==> config.mk <==
export PLATFORM = ihp-sg13g2
export DESIGN_NAME = pipe_bpred
export DESIGN_NICKNAME = d
export VERILOG_FILES = /design/src/rtl/pipe_bpred.sv
export SDC_FILE = /design/constraint.sdc
export NUM_CORES = 1
export LEC_CHECK = 0
export ABC_CLOCK_PERIOD_IN_PS = 1800
export BUFFER_PORTS_ARGS = -buffer_cell sg13g2_buf_4
export CORE_MARGIN = 20
export CORE_UTILIZATION = 40
export DETAILED_ROUTE_END_ITERATION = 12
export REMOVE_ABC_BUFFERS = 1
export SYNTH_ARGS = -nofsm -noshare
export SYNTH_HDL_FRONTEND = slang
export SYNTH_SLANG_ARGS = --single-unit
==> constraint.sdc <==
create_clock -name clock -period 1.8 [get_ports clock]
set_input_delay 0.09 -clock clock [delete_from_list [all_inputs] [get_ports clock]]
set_output_delay 0.09 -clock clock [all_outputs]
set_load 0.02 [all_outputs]
==> src/rtl/pipe_bpred.sv <==
// rtl/pipe_bpred.sv - direct-mapped 2-bit saturating-counter branch predictor
module pipe_bpred #(
  parameter int         ADDR_W   = 32,
  parameter int         IDX_W    = 6,
  parameter logic [1:0] CNT_INIT = 2'b01,
  parameter int         STAT_W   = 16
) (
  input  logic              clock,
  input  logic              reset,
  output logic              ready,
  input  logic              lk_valid,
  input  logic              lk_stall,
  input  logic [ADDR_W-1:0] lk_pc,
  output logic              pred_taken,
  input  logic              rs_valid,
  input  logic [ADDR_W-1:0] rs_pc,
  input  logic              rs_taken,
  input  logic              rs_pred,
  output logic              mispredict,
  output logic [STAT_W-1:0] n_branch,
  output logic [STAT_W-1:0] n_miss
);

  localparam int DEPTH = 1 << IDX_W;

  typedef enum logic {ST_INIT, ST_RUN} state_t;

  state_t            state_q;
  logic [IDX_W-1:0]  init_ptr_q;
  logic [1:0]        cnt_q [DEPTH];
  logic              ready_q;
  logic              pred_q;
  logic [STAT_W-1:0] n_branch_q, n_branch_d;
  logic [STAT_W-1:0] n_miss_q, n_miss_d;

  logic [IDX_W-1:0]  lk_idx, rs_idx;
  logic [1:0]        rs_cnt, rs_cnt_d, lk_cnt;
  logic              upd_en;
  logic              unused_pc_bits;

  assign lk_idx = lk_pc[IDX_W+1:2];
  assign rs_idx = rs_pc[IDX_W+1:2];
  assign unused_pc_bits = ^{lk_pc[ADDR_W-1:IDX_W+2], lk_pc[1:0],
                            rs_pc[ADDR_W-1:IDX_W+2], rs_pc[1:0]};

  assign upd_en     = (state_q == ST_RUN) && rs_valid;
  assign mispredict = ready_q & rs_valid & (rs_taken != rs_pred);

  // A lookup that hits the index being updated sees the post-update counter.
  always_comb begin
    rs_cnt   = cnt_q[rs_idx];
    rs_cnt_d = rs_cnt;
    if (rs_taken) begin
      if (rs_cnt != 2'b11) rs_cnt_d = rs_cnt + 2'b01;
    end else begin
      if (rs_cnt != 2'b00) rs_cnt_d = rs_cnt - 2'b01;
    end
    lk_cnt = cnt_q[lk_idx];
    if (rs_valid && (rs_idx == lk_idx)) lk_cnt = rs_cnt_d;
  end

  always_comb begin
    n_branch_d = n_branch_q;
    n_miss_d   = n_miss_q;
    if (upd_en && (n_branch_q != {STAT_W{1'b1}})) n_branch_d = n_branch_q + STAT_W'(1);
    if (mispredict && (n_miss_q != {STAT_W{1'b1}})) n_miss_d = n_miss_q + STAT_W'(1);
  end

  always_ff @(posedge clock) begin
    if (!reset) begin
      if (state_q == ST_INIT) cnt_q[init_ptr_q] <= CNT_INIT;
      else if (rs_valid) cnt_q[rs_idx] <= rs_cnt_d;
    end
  end

  always_ff @(posedge clock) begin
    if (reset) begin
      state_q    <= ST_INIT;
      init_ptr_q <= '0;
      ready_q    <= 1'b0;
      pred_q     <= 1'b0;
      n_branch_q <= '0;
      n_miss_q   <= '0;
    end else if (state_q == ST_INIT) begin
      init_ptr_q <= init_ptr_q + IDX_W'(1);
      if (init_ptr_q == {IDX_W{1'b1}}) begin
        state_q <= ST_RUN;
        ready_q <= 1'b1;
      end
    end else begin
      if (!lk_stall) pred_q <= lk_valid & lk_cnt[1];
      n_branch_q <= n_branch_d;
      n_miss_q   <= n_miss_d;
    end
  end

  assign ready      = ready_q;
  assign pred_taken = pred_q;
  assign n_branch   = n_branch_q;
  assign n_miss     = n_miss_q;

endmodule

==> results of run 1 <==
## critical path, cell delays in order, from the launching register on
cell and delay [ps]:
dfrbpq_2 190, mux4_1 230, a22oi_1 120, a21oi_2 80
nor4_2 250, buf_2 150, nor4_2 50, buf_2 100
buf_4 100, buf_2 110, or2_1 120, o21ai_1 80
## power groups by stage
stage | Clock, mW | Combinational, mW | Sequential [mW]
after detailed placement | 0 | 0.590 | 5.25
after global placement | 0 | 0.584 | 5.24
after global routing | 4.14 | 0.663 | 5.22
after CTS | 3.96 | 0.597 | 5.21
final | 3.92 | 0.609 | 5.21
after floorplan | 0 | 0.361 | 5.22
## metrics by stage
step	TNS [ps]	std cells	hold slack [ps]
finish	0	1415	35.18
global route	-72.76	1415	8.224
CTS	0	1410	30.32
detailed placement	-1511	1351	261.7
global placement	-2599	1351	262.7
floorplan	-167110	1150	142.7
## worst min path at each step
stage	startpoint	endpoint	slack, ps
after floorplan	reset	init_ptr_q[0]$_SDFFE_PP0N_	140
after global placement	reset	n_branch[8]$_SDFFE_PP0P_	260
after detailed placement	reset	n_branch[7]$_SDFFE_PP0P_	260
after CTS	lk_valid	pred_taken$_SDFFE_PP0P_	30
after global routing	lk_valid	pred_taken$_SDFFE_PP0P_	8
final	lk_valid	pred_taken$_SDFFE_PP0P_	40
## layer usage
layer	vias to the layer above	share of wire [%]	track usage [%]
Metal1	4309	-	-
Metal2	3702	51	18.55
Metal3	177	46	12.91
Metal4	4	3.0	0.1408
Metal5	-	0.075	0
## flip-flops by register name, indices dropped and copies added (netlist names)
register / count
cnt_q: 128
init_ptr_q: 6
n_branch: 16
n_miss: 16
pred_taken: 1
ready: 1
state_q: 1
## cell families after synthesis
logic type                Yosys count  synth area share [%]
buffers and inverters             158                 9.736
muxes                              75                 11.93
xor gates and xnor gates           37                 2.941
and+or+nand+nor                   456                 20.93
DFF                               169                 45.33
AOI/OAI and AO/OA                 166                 9.087
other                               1               0.03974
## what timing repair did
action,CTS,global route
gates resized for setup,0,15
hold buffers,1,0
setup endpoints to repair,0,64
setup buffers,0,6
hold endpoints to repair,8,0
## layout by cell type (no fill, tap or decap), types with 2 or more instances in the layout
cell type	instances
tiehi	169
dfrbpq_1	168
nand2_1	152
nor2_1	117
buf_1	91
inv_1	85
o21ai_1	80
or2_1	66
a22oi_1	66
buf_8	62
buf_4	62
mux4_1	41
mux2_1	34
nor3_1	23
buf_2	22
xor2_1	19
xnor2_1	18
buf_16	18
and2_1	16
nand3_1	13
nor2b_1	13
nand4_1	12
a21oi_1	11
nor4_1	9
nand2b_1	9
nand3b_1	7
nor4_2	5
and4_1	4
a21o_1	4
a21oi_2	3
and2_2	3
and3_1	2
inv_2	2
a221oi_1	2
## cell type report
| class | count | area (um2) |
|---|---|---|
| Sequential cell | 169 | 8281 |
| Clock inverter | 9 | 48.99 |
| Clock buffer | 49 | 1504 |
| Timing Repair Buffer | 207 | 2551 |
| Tie cell | 169 | 1227 |
| Fill cell | 2533 | 22060 |
| Inverter | 78 | 428.2 |
| Multi-Input combinational cell | 734 | 8212 |
==> summary.md, run 1 <==
| Metric | Value |
|---|---|
| Outcome | finished with violations |
| Failing checks | fanout limit |
| Number of diodes | 0 |
| Core Area | about 44000 um2 |
| Setup CP Type | reg2reg |
| CTS tree | built |
| Worst-case reg-to-reg path depth | 11 |
| Post-synth top cells | dfrbpq_1, nand2_1, nor2_1 |
| Num CTS Buffers | 49 |
| Initial core utilization | 41.22% |
| Vias/cell | 5.789 |
| DRC violations left | 0 |
| Crit path time final | around 1700 ps |
| Die W | about 250 um |
| Most used DFF post-synth | dfrbpq_1 |
| Crit path arrival time | between 1500 and 2000 ps |
| Post-layout util | around half |
| Pwr dens | 437.3 nW/um2 |
| Root buffer cell | buf_8 |
| Vias in the first global route | roughly 8300 |
| RSZ-0062 raised after global routing | yes |
| Metal4 WL | 1.125 mm |
| Static leakage | 1517 nW |
| Yosys top cell area share | between 40 and 50% |
| Max_slew headroom | between 80% and 90% |
| Max H-tree Level | 5 |
| Max Slew Vio Count | 0 |
| Combinational power share | 6.3% |
| Worst Path Required | just over 2000 ps |
| Pin count of the biggest net entering global routing | 17 |
| Total Wirelength | approximately 37 mm |
| Number of distinct library cells after synthesis | 38 |
| Clock sinks | between 150 and 200 |
| Detailed placer's ending HPWL | approximately 29 mm |
| GR Util All Layers | 7.754% |
| CP max FO | 8 |
| RR Endpoint | cnt_q[3][0]$_DFFE_PP_ |
| Psw | ~1.6 mW |
| Setup ws final | a little over 90 ps |
| Cells after Synth | ~1100 |
| Later-pin clock latency in the skew report | 380 ps |
| Initial DRC count | 420 |
| Clock power frac | about two fifths |
| # Taps | 0 |
| Largest area contributor in the netlist | dfrbpq_1 |
| GPL Wtd Cong | 0.4978 |
| Worst setup EP type | flop |
| Ranking of synthesized cells by area | dfrbpq_1, mux4_1, nand2_1, nor2_1, o21ai_1 |
| Pre-CTS setup slack | -50.79 ps |
| Worst r2r src | cnt_q[14][0]$_DFFE_PP_ |
| Max-fanout violation count | 1 |
| MaxCap Viol Count | 0 |
| Die Ht | roughly 250 um |
| Initial antenna violation count | 0 |
| Yosys reg bits | about 170 |
| CP Capture Point | cnt_q[3][0]$_DFFE_PP_ |
| Startpoint types | flop |
| Post-route clock period utilization | 94.88% |
| Rows | 55 |
| P&R area growth vs syn | 21.82% |
| Routed length per placed instance | ~26 um |
| Actual slew at the worst max-slew pin | between 300 and 400 ps |
| WL Metal2 | around 19 mm |
| Die Area | roughly 64000 um2 |
| Placed Area | roughly 20000 um2 |
| Total gr overflow | 0 |
| Synth warn | 1 |
| Worst reg2reg setup slack | 90 ps |
| Port bufs | 53 |
| WHS Path Cells | 5 |
| Post-Syn Area | 18270 um2 |
| Clock tree buffer depth | 3 |
| Register share of total power | a little over half |
| Worst Hold Class | in2reg |
| DR pass1 iterations | 5 |
| Clock Skew | between 10 and 15 ps |
| Worst VDD drop | around 11000 uV |
| I/O pin total | around 110 |
| First-pass GRT wire length | between 50 and 60 mm |
| Sw Share | 16.73% |
| WL Metal3 | approximately 17 mm |
| Final Hold Viols | 0 |
| Post-route cell area | 22250 um2 |
| Avg Cell Area, Syn | 17.20 um2 |
| Vias | approximately 8200 |
| Dominant cell by count in the synthesized netlist | dfrbpq_1 |
| CTS clock-pin slew for the worst setup and hold paths | approximately 30 ps |
| Pwr Total | between 9 and 10 mW |
| Register area share after synthesis | between 40% and 50% |
| P_int | between 8 and 9 mW |
| Final net count | 1479 |
| Final setup viols | 0 |
| Max Fclk | 585.5 MHz |
| ANT nets after route | 0 |
| Layout cell share with drive strength beyond 1 | between 10% and 20% |
| CP Launch Point | cnt_q[14][0]$_DFFE_PP_ |
(Power assumes the default switching activity.)
==> run 2, diff against run 1 <==
--- a/config.mk
+++ b/config.mk
@@ -10,7 +10,6 @@
 export CORE_MARGIN = 20
 export CORE_UTILIZATION = 40
 export DETAILED_ROUTE_END_ITERATION = 12
-export REMOVE_ABC_BUFFERS = 1
 export SYNTH_ARGS = -nofsm -noshare
 export SYNTH_HDL_FRONTEND = slang
 export SYNTH_SLANG_ARGS = --single-unit
==> run 2 against run 1 <==
Power is essentially flat; fmax rose by 0.99%; clock power about the same; combinational power decreased by 3%; the run still ends with fanout limit unresolved; via count fell by 2.6%; sequential cell count is the same; critical endpoint is now cnt_q[38][1]$_DFFE_PP_; routed wire length down 2.4%; highest routed layer unchanged; register-to-register slack gained 20 ps; non-clock buffer count shrank 45; critical path type unchanged.
==> summary.md, run 2 (synthesis results as in run 1) <==
| Metric | Value |
|---|---|
| Die Area | 64360 um2 (unchanged) |
| WL Metal3 | 16.82 mm (-1.9%) |
| Max Slew Vio Count | 0 (unchanged) |
| Port bufs | 53 (unchanged) |
| MaxCap Viol Count | 0 (unchanged) |
| Layout cell share with drive strength beyond 1 | 12.99% (+0.20 points) |
| Worst-case reg-to-reg path depth | 11 (unchanged) |
| Pwr Total | 9.734 mW (about the same) |
| Vias in the first global route | 8103 (-2.9%) |
| Final Hold Viols | 0 (unchanged) |
| Max H-tree Level | 5 (unchanged) |
| Worst VDD drop | 5849 uV (-47%) |
| Total Wirelength | 36.52 mm (-2.4%) |
| Vias | 7978 (-2.6%) |
| Metal4 WL | 1.007 mm (-10%) |
| Max Fclk | 591.3 MHz (+0.99%) |
| Top reg by flops | cnt_q |
| Crit path time final | 1691 ps (-16.79 ps) |
| Final net count | 1434 (-3.0%) |
| Clock sinks | 169 (unchanged) |
| Clock tree buffer depth | 3 (unchanged) |
| Final setup viols | 0 (unchanged) |
| DR pass1 iterations | 5 (unchanged) |
| Worst Path Required | 2040 ps (about the same) |
| Die Ht | 253.7 um (unchanged) |
| Vias/cell | 5.823 (+0.59%) |
| Outcome | finished with violations |
| Static leakage | 1533 nW (+1.1%) |
| # Taps | 0 (unchanged) |
| Failing checks | fanout limit |
| Post-route clock period utilization | 93.95% (-0.93 points) |
| CTS clock-pin slew for the worst setup and hold paths | 30 ps (about the same) |
| Sw Share | 16.81% (+0.083 points) |
| Clock power frac | 40.5% (+0.3 points) |
| Root buffer cell | buf_8 |
| WL Metal2 | 18.68 mm (-2.3%) |
| Actual slew at the worst max-slew pin | 324.8 ps (+14.27 ps) |
| Initial antenna violation count | 0 (unchanged) |
| Later-pin clock latency in the skew report | 380 ps (about the same) |
| Core Area | 44310 um2 (unchanged) |
| Rows | 55 (unchanged) |
| First-pass GRT wire length | 56.12 mm (-3.1%) |
| ANT nets after route | 0 (unchanged) |
| Max_slew headroom | 87.05% (-0.57 points) |
| GR Util All Layers | 7.491% (-0.26 points) |
| P&R area growth vs syn | 19.37% |
| CP max FO | 8 (unchanged) |
| Worst Hold Class | in2reg |
| Setup CP Type | reg2reg |
| Fillers | 2577 (+1.7%) |
| Setup Total Neg Slack | 0 ps (unchanged) |
| Startpoint types | flop |
| Crit path arrival time | 1930 ps (-30 ps) |
| Max FFs per register | 128 (unchanged) |
| Initial core utilization | 41.22% (unchanged) |
| Register share of total power | 53.5% (about the same) |
| Psw | 1.637 mW (+0.53%) |
| Pwr dens | 446.4 nW/um2 (+2.1%) |
| Number of diodes | 0 (unchanged) |
| Detailed placer's ending HPWL | 27.35 mm (-4.5%) |
| DRC violations left | 0 (unchanged) |
| Clock Skew | 9.034 ps (-3.652 ps) |
| Routed length per placed instance | 26.65 um (+0.82%) |
| Commonest non-fill, non-tap cells in the layout | dfrbpq_1, tiehi, nand2_1 |
| Combinational power share | 6.1% (-0.2 points) |
| Worst setup EP type | flop |
| WHS Path Cells | 5 (unchanged) |
| P_int | 8.096 mW (about the same) |
| Total gr overflow | 0 (unchanged) |
| CTS tree | built |
| Fin Hold WS | 46.42 ps (+11.24 ps) |
| Max-fanout violation count | 1 (unchanged) |
| GPL Wtd Cong | 0.4976 (about the same) |
| Pin count of the biggest net entering global routing | 17 (unchanged) |
| Num CTS Buffers | 49 (unchanged) |
| I/O pin total | 106 (unchanged) |
| Initial DRC count | 481 (+15%) |
| Die W | 253.7 um (unchanged) |
==> run 2: cell count changes in the layout (fill, tap and decap cells not counted) <==
cell and change:
buf_1 -43, buf_8 -7, buf_2 +4, and2_1 +2, and2_2 -2, buf_4 +2, buf_16 -1, dfrbpq_1 +1
dfrbpq_2 -1, nand2_1 -1, nand2_2 +1, nor4_1 -1, nor4_2 +1
==> run 2: path summary, 6_finish.rpt <==
path	startpoint	endpoint	slack [ps]
worst max-delay path	cnt_q[31][0]$_DFFE_PP_	cnt_q[38][1]$_DFFE_PP_	110
worst min-delay path	lk_valid	pred_taken$_SDFFE_PP0P_	50
worst max register to register	cnt_q[31][0]$_DFFE_PP_	cnt_q[38][1]$_DFFE_PP_	110
worst min register to register	cnt_q[5][0]$_DFFE_PP_	cnt_q[5][0]$_DFFE_PP_	280
==> run 2: cell type report <==
class                      instances  area (um2)  area share, %
clock buffer                      49        1504          6.899
timing repair buffer             162        2094          9.603
multi-input combinational        734        8223          37.71
clock inverter                     9       48.99         0.2247
sequential                       169        8279          37.97
tie                              169        1227          5.625
inverter                          78       428.2          1.964
==> run 2: routing by layer <==
metal / share of wire (%) / vias up / GRT usage [%]
Metal1: - / 4225 / -
Metal2: 51 / 3577 / 17.84
Metal3: 46 / 174 / 12.51
Metal4: 2.8 / 2 / 0.1609
Metal5: 0.033 / - / 0
==> run 2: what timing repair did <==
| action | CTS | global route |
|---|---|---|
| setup buffers | 0 | 3 |
| setup endpoints to repair | 0 | 101 |
| gates resized for setup | 0 | 10 |
| hold endpoints to repair | 2 | 0 |
| hold buffers | 1 | 0 |
==> run 2: critical path, cell delays in order (launching register included) <==
cell      delay, ps
dfrbpq_1        180
mux4_1          260
a22oi_1         150
a21oi_2          90
nor4_2          200
buf_2           130
nor3_1           40
o21ai_1         100
buf_2           130
buf_8            90
buf_4           110
a22oi_1          70
==> run 2: power groups by stage <==
stage               logic [mW]  registers, mW  clock network (mW)
floorplan                0.450           5.22                   0
global placement         0.566           5.24                   0
detailed placement       0.574           5.24                   0
CTS                      0.577           5.20                3.98
global route             0.642           5.21                4.14
finish                   0.589           5.20                3.94
==> run 2: metrics by stage <==
step | setup WS [ps] | area (um2) | utilization [%] | cells
6_report | 108.9 | 21800 | 49.21 | 1370
5_1_grt | -2.959 | 21800 | 49.21 | 1370
4_1_cts | 57.42 | 21740 | 49.06 | 1367
3_5_place_dp | -81.13 | 20170 | 45.52 | 1308
3_3_place_gp | -49.14 | 20170 | 45.52 | 1308
2_1_floorplan | 351.7 | 19480 | - | 1230
==> run 3, diff against run 2 <==
--- a/config.mk
+++ b/config.mk
@@ -5,6 +5,7 @@
 export SDC_FILE = /design/constraint.sdc
 export NUM_CORES = 1
 export LEC_CHECK = 0
+export ABC_AREA = 1
 export ABC_CLOCK_PERIOD_IN_PS = 1800
 export BUFFER_PORTS_ARGS = -buffer_cell sg13g2_buf_4
 export CORE_MARGIN = 20
==> run 3 against run 2 <==
The flow still finishes with violations (fanout limit); core utilization is 1.1 points higher; combinational power hardly changed; synthesized cell count is 21% higher; global-route usage is 0.61 points higher; sequential share of layout area is 0.44 points higher; worst setup slack better by 40 ps; register-to-register slack better by 40 ps; via count is 11% higher; final cell count is 17% higher; power is 0.29% lower; critical path type unchanged.
==> summary.md, run 3 <==
| Metric | Value |
|---|---|
| Outcome | finished with violations |
| Failing checks | fanout limit |
| Max_slew headroom | 85.17% (-1.9 points) |
| Crit path time final | 1651 ps (-39.75 ps) |
| Core Area | 42820 um2 (-3.4%) |
| Die W | 250.4 um (-1.3%) |
| P_int | 7.996 mW (-1.2%) |
| ANT nets after route | 0 (unchanged) |
| Post-layout util | 50.34% (+1.1 points) |
| P&R area growth vs syn | 21.76% |
| Most used cell, CP | nor2_1 |
| Register share of total power | 53.5% (about the same) |
| Avg Cell Area, Syn | 13.80 um2 (-20%) |
| GPL Wtd Cong | 0.5215 (+4.8%) |
| Die Area | 62690 um2 (-2.6%) |
| Clock sinks | 169 (unchanged) |
| Die Ht | 250.4 um (-1.3%) |
| Initial DRC count | 490 (+1.9%) |
| First-pass GRT wire length | 58.65 mm (+4.5%) |
| Max-fanout violation count | 1 (unchanged) |
| Worst path bufs/invs | 3 (-1) |
| Fin Hold WS | 39.38 ps (-7.036 ps) |
| Detailed placer's ending HPWL | 28.45 mm (+4.0%) |
| Max Fclk | 605.6 MHz (+2.4%) |
| Cells after Synth | 1283 (+21%) |
| CTS tree | built |
| Yosys top cell area share | 46.77% (+1.4 points) |
| RSZ-0062 raised after global routing | yes |
| Critical path's largest stage delay | 250 ps (about the same) |
| Vias in the first global route | 8847 (+9.2%) |
| Sw Share | 17.61% (+0.79 points) |
| Crit path arrival time | 1890 ps (-40 ps) |
| Commonest non-fill, non-tap cell in the layout | nand2_1 |
| Worst VDD drop | 10600 uV (+81%) |
| Total Wirelength | 37.48 mm (+2.7%) |
| Crit-path cells | nand2_2 > nor2_2 > nand2_1 > o21ai_1 > inv_1 > nor2_1 > inv_1 > nor2_1 > inv_1 > nor2_1 > nor2_1 > a21oi_1 |
| Top reg by flops | cnt_q |
| Post-synth top cells | nor2_1, nand2_1, dfrbpq_1 |
| Port bufs | 53 (unchanged) |
| CTS clock-pin slew for the worst setup and hold paths | 30 ps (about the same) |
| Vias/cell | 5.557 (-4.6%) |
| Later-pin clock latency in the skew report | 380 ps (about the same) |
| Num CTS Buffers | 49 (unchanged) |
| Static leakage | 1436 nW (-6.3%) |
| Initial core utilization | 41.35% (+0.12 points) |
| Max Slew Vio Count | 0 (unchanged) |
| Number of distinct library cells after synthesis | 31 (-18%) |
| Clock power frac | 40.5% (about the same) |
| Actual slew at the worst max-slew pin | 371.7 ps (+46.93 ps) |
| Clock tree buffer depth | 3 (unchanged) |
| Final setup viols | 0 (unchanged) |
| Pin count of the biggest net entering global routing | 17 (unchanged) |
| Total gr overflow | 0 (unchanged) |
| Setup ws final | 148.6 ps (+39.75 ps) |
| Fillers | 2559 (-0.70%) |
| CP max FO | 8 (unchanged) |
| Largest area contributor in the netlist | dfrbpq_1 |
| I/O pin total | 106 (unchanged) |
| Psw | 1.709 mW (+4.4%) |
| Final Instance Count excl. Fillers | 1600 (+17%) |
| Root buffer cell | buf_8 |
| Commonest non-fill, non-tap cells in the layout | nand2_1, nor2_1, dfrbpq_1, tiehi, inv_1 |
| DR pass1 iterations | 4 (-1) |
| Number of diodes | 0 (unchanged) |
| Final net count | 1664 (+16%) |
| FF+latch area | 8279 um2 (unchanged) |
| Worst setup EP type | flop |
| Pre-CTS setup slack | 36.60 ps (+117.7 ps) |
| Setup bufs post-CTS | 0 (unchanged) |
| Rows | 54 (-1.8%) |
| Initial antenna violation count | 0 (unchanged) |
| # Taps | 0 (unchanged) |
| GR Util All Layers | 8.096% (+0.61 points) |
| CP max stage cell | nor2_1 |
| Yosys reg bits | 169 (unchanged) |
| Final Hold Viols | 0 (unchanged) |
| Combinational power share | 6.0% (about the same) |
| Dominant cell by count in the synthesized netlist | nor2_1 |
| MaxCap Viol Count | 0 (unchanged) |
| Max FFs per register | 128 (unchanged) |
| Layout cell share with drive strength beyond 1 | 13.06% (+0.070 points) |
| Post-route clock period utilization | 91.74% (-2.2 points) |
| Post-Syn Area | 17700 um2 (-3.1%) |
| Placed cells | 1540 (+18%) |
| DRC violations left | 0 (unchanged) |
| Clock Skew | 18.86 ps (+9.821 ps) |
| Worst Hold Class | in2reg |
| Vias | 8891 (+11%) |
| Footprint of the multi-input gates | 7519 um2 (-8.6%) |
| CP top delay family | simple AND/OR/NAND/NOR gates |
| Routed length per placed instance | 23.43 um (-12%) |
| Ranking of synthesized cells by area | dfrbpq_1, nor2_1, nand2_1, a21oi_1, o21ai_1 |
| Max H-tree Level | 5 (unchanged) |
| Startpoint types | flop |
| Most used DFF post-synth | dfrbpq_1 |
| Synth warn | 1 (unchanged) |
| Worst Path Required | 2040 ps (about the same) |
| Pwr dens | 450.3 nW/um2 (+0.86%) |
| Register area share after synthesis | 46.77% (+1.4 points) |
| Setup CP Type | reg2reg |
## run 3: cell count changes after synthesis, sizes merged, moves of 19 or more
cell,change
a22oi,-60
or2,-66
buf,-19
mux4,-41
nand3,+105
mux2,-34
xor2,-19
nor2,+97
o21ai,+43
a21oi,+120
inv,+86
nand2,+56
## run 3: worst register-to-register path, stage by stage (launching register included)
cell and delay, ps:
dfrbpq_1 240, nand2_2 80, nor2_2 160, nand2_1 80, o21ai_1 80, inv_1 70
nor2_1 70, inv_1 50, nor2_1 60, inv_1 220, nor2_1 250, nor2_1 80
a21oi_1 80
## run 3: worst paths after layout
path                                              from                       to  slack (ps)  depth (start not counted)
worst max-delay path                state_q$_SDFF_PP0_   cnt_q[32][1]$_DFFE_PP_         150                         12
worst min register to register  cnt_q[32][0]$_DFFE_PP_   cnt_q[32][0]$_DFFE_PP_         300                          2
worst min-delay path                          lk_valid  pred_taken$_SDFFE_PP0P_          40                          4
worst max register to register      state_q$_SDFF_PP0_   cnt_q[32][1]$_DFFE_PP_         150                         12
## run 3: area by class of cell
| class | instances | share of cell area [%] |
|---|---|---|
| Clock buffer | 49 | 6.978 |
| Clock inverter | 9 | 0.2273 |
| Inverter | 164 | 4.369 |
| Multi-Input combinational cell | 888 | 34.88 |
| Sequential cell | 169 | 38.41 |
| Tie cell | 169 | 5.690 |
| Timing Repair Buffer | 152 | 9.444 |
## run 3: power by group through the flow
stage / Sequential, mW / Combinational, mW / Clock [mW]
floorplan: 5.21 / 0.416 / 0
global placement: 5.23 / 0.561 / 0
detailed placement: 5.23 / 0.571 / 0
CTS: 5.19 / 0.577 / 3.97
global route: 5.20 / 0.661 / 4.14
finish: 5.19 / 0.586 / 3.93
## run 3: stage by stage
step | setup TNS, ps | power, mW | instance area [um2]
2_1_floorplan | 0 | 5.624 | 18920
3_3_place_gp | 0 | 5.788 | 19930
3_5_place_dp | 0 | 5.803 | 19930
4_1_cts | 0 | 9.737 | 21510
5_1_grt | -71.71 | 10.00 | 21560
6_report | 0 | 9.706 | 21560
## run 3: timing repair
| item | in CTS | in global routing |
|---|---|---|
| resized for setup | 0 | 13 |
| endpoints found under the hold margin | 2 | 0 |
| endpoints found under the setup margin | 0 | 78 |
| hold buffers | 2 | 0 |
## run 3: routing by layer
metal / global-route usage (%) / vias up / wire, um
Metal5: 0 / - / 36
Metal4: 0.04894 / 3 / 1038
Metal3: 13.96 / 192 / 17780
Metal2: 18.84 / 3961 / 18630
Metal1: - / 4735 / -
## run 3: kinds of logic (layout without fill, tap and decap cells)
kind of cell / count (synthesis) / count (layout) / synth area share, %
other: 1 / 169 / 0.04100
buffers and inverters: 225 / 374 / 10.93
XOR/XNOR: 1 / 1 / 0.08199
flip-flops: 169 / 169 / 46.77
AO/OA/AOI/OAI: 268 / 268 / 13.94
AND/OR/NAND/NOR: 619 / 619 / 28.25
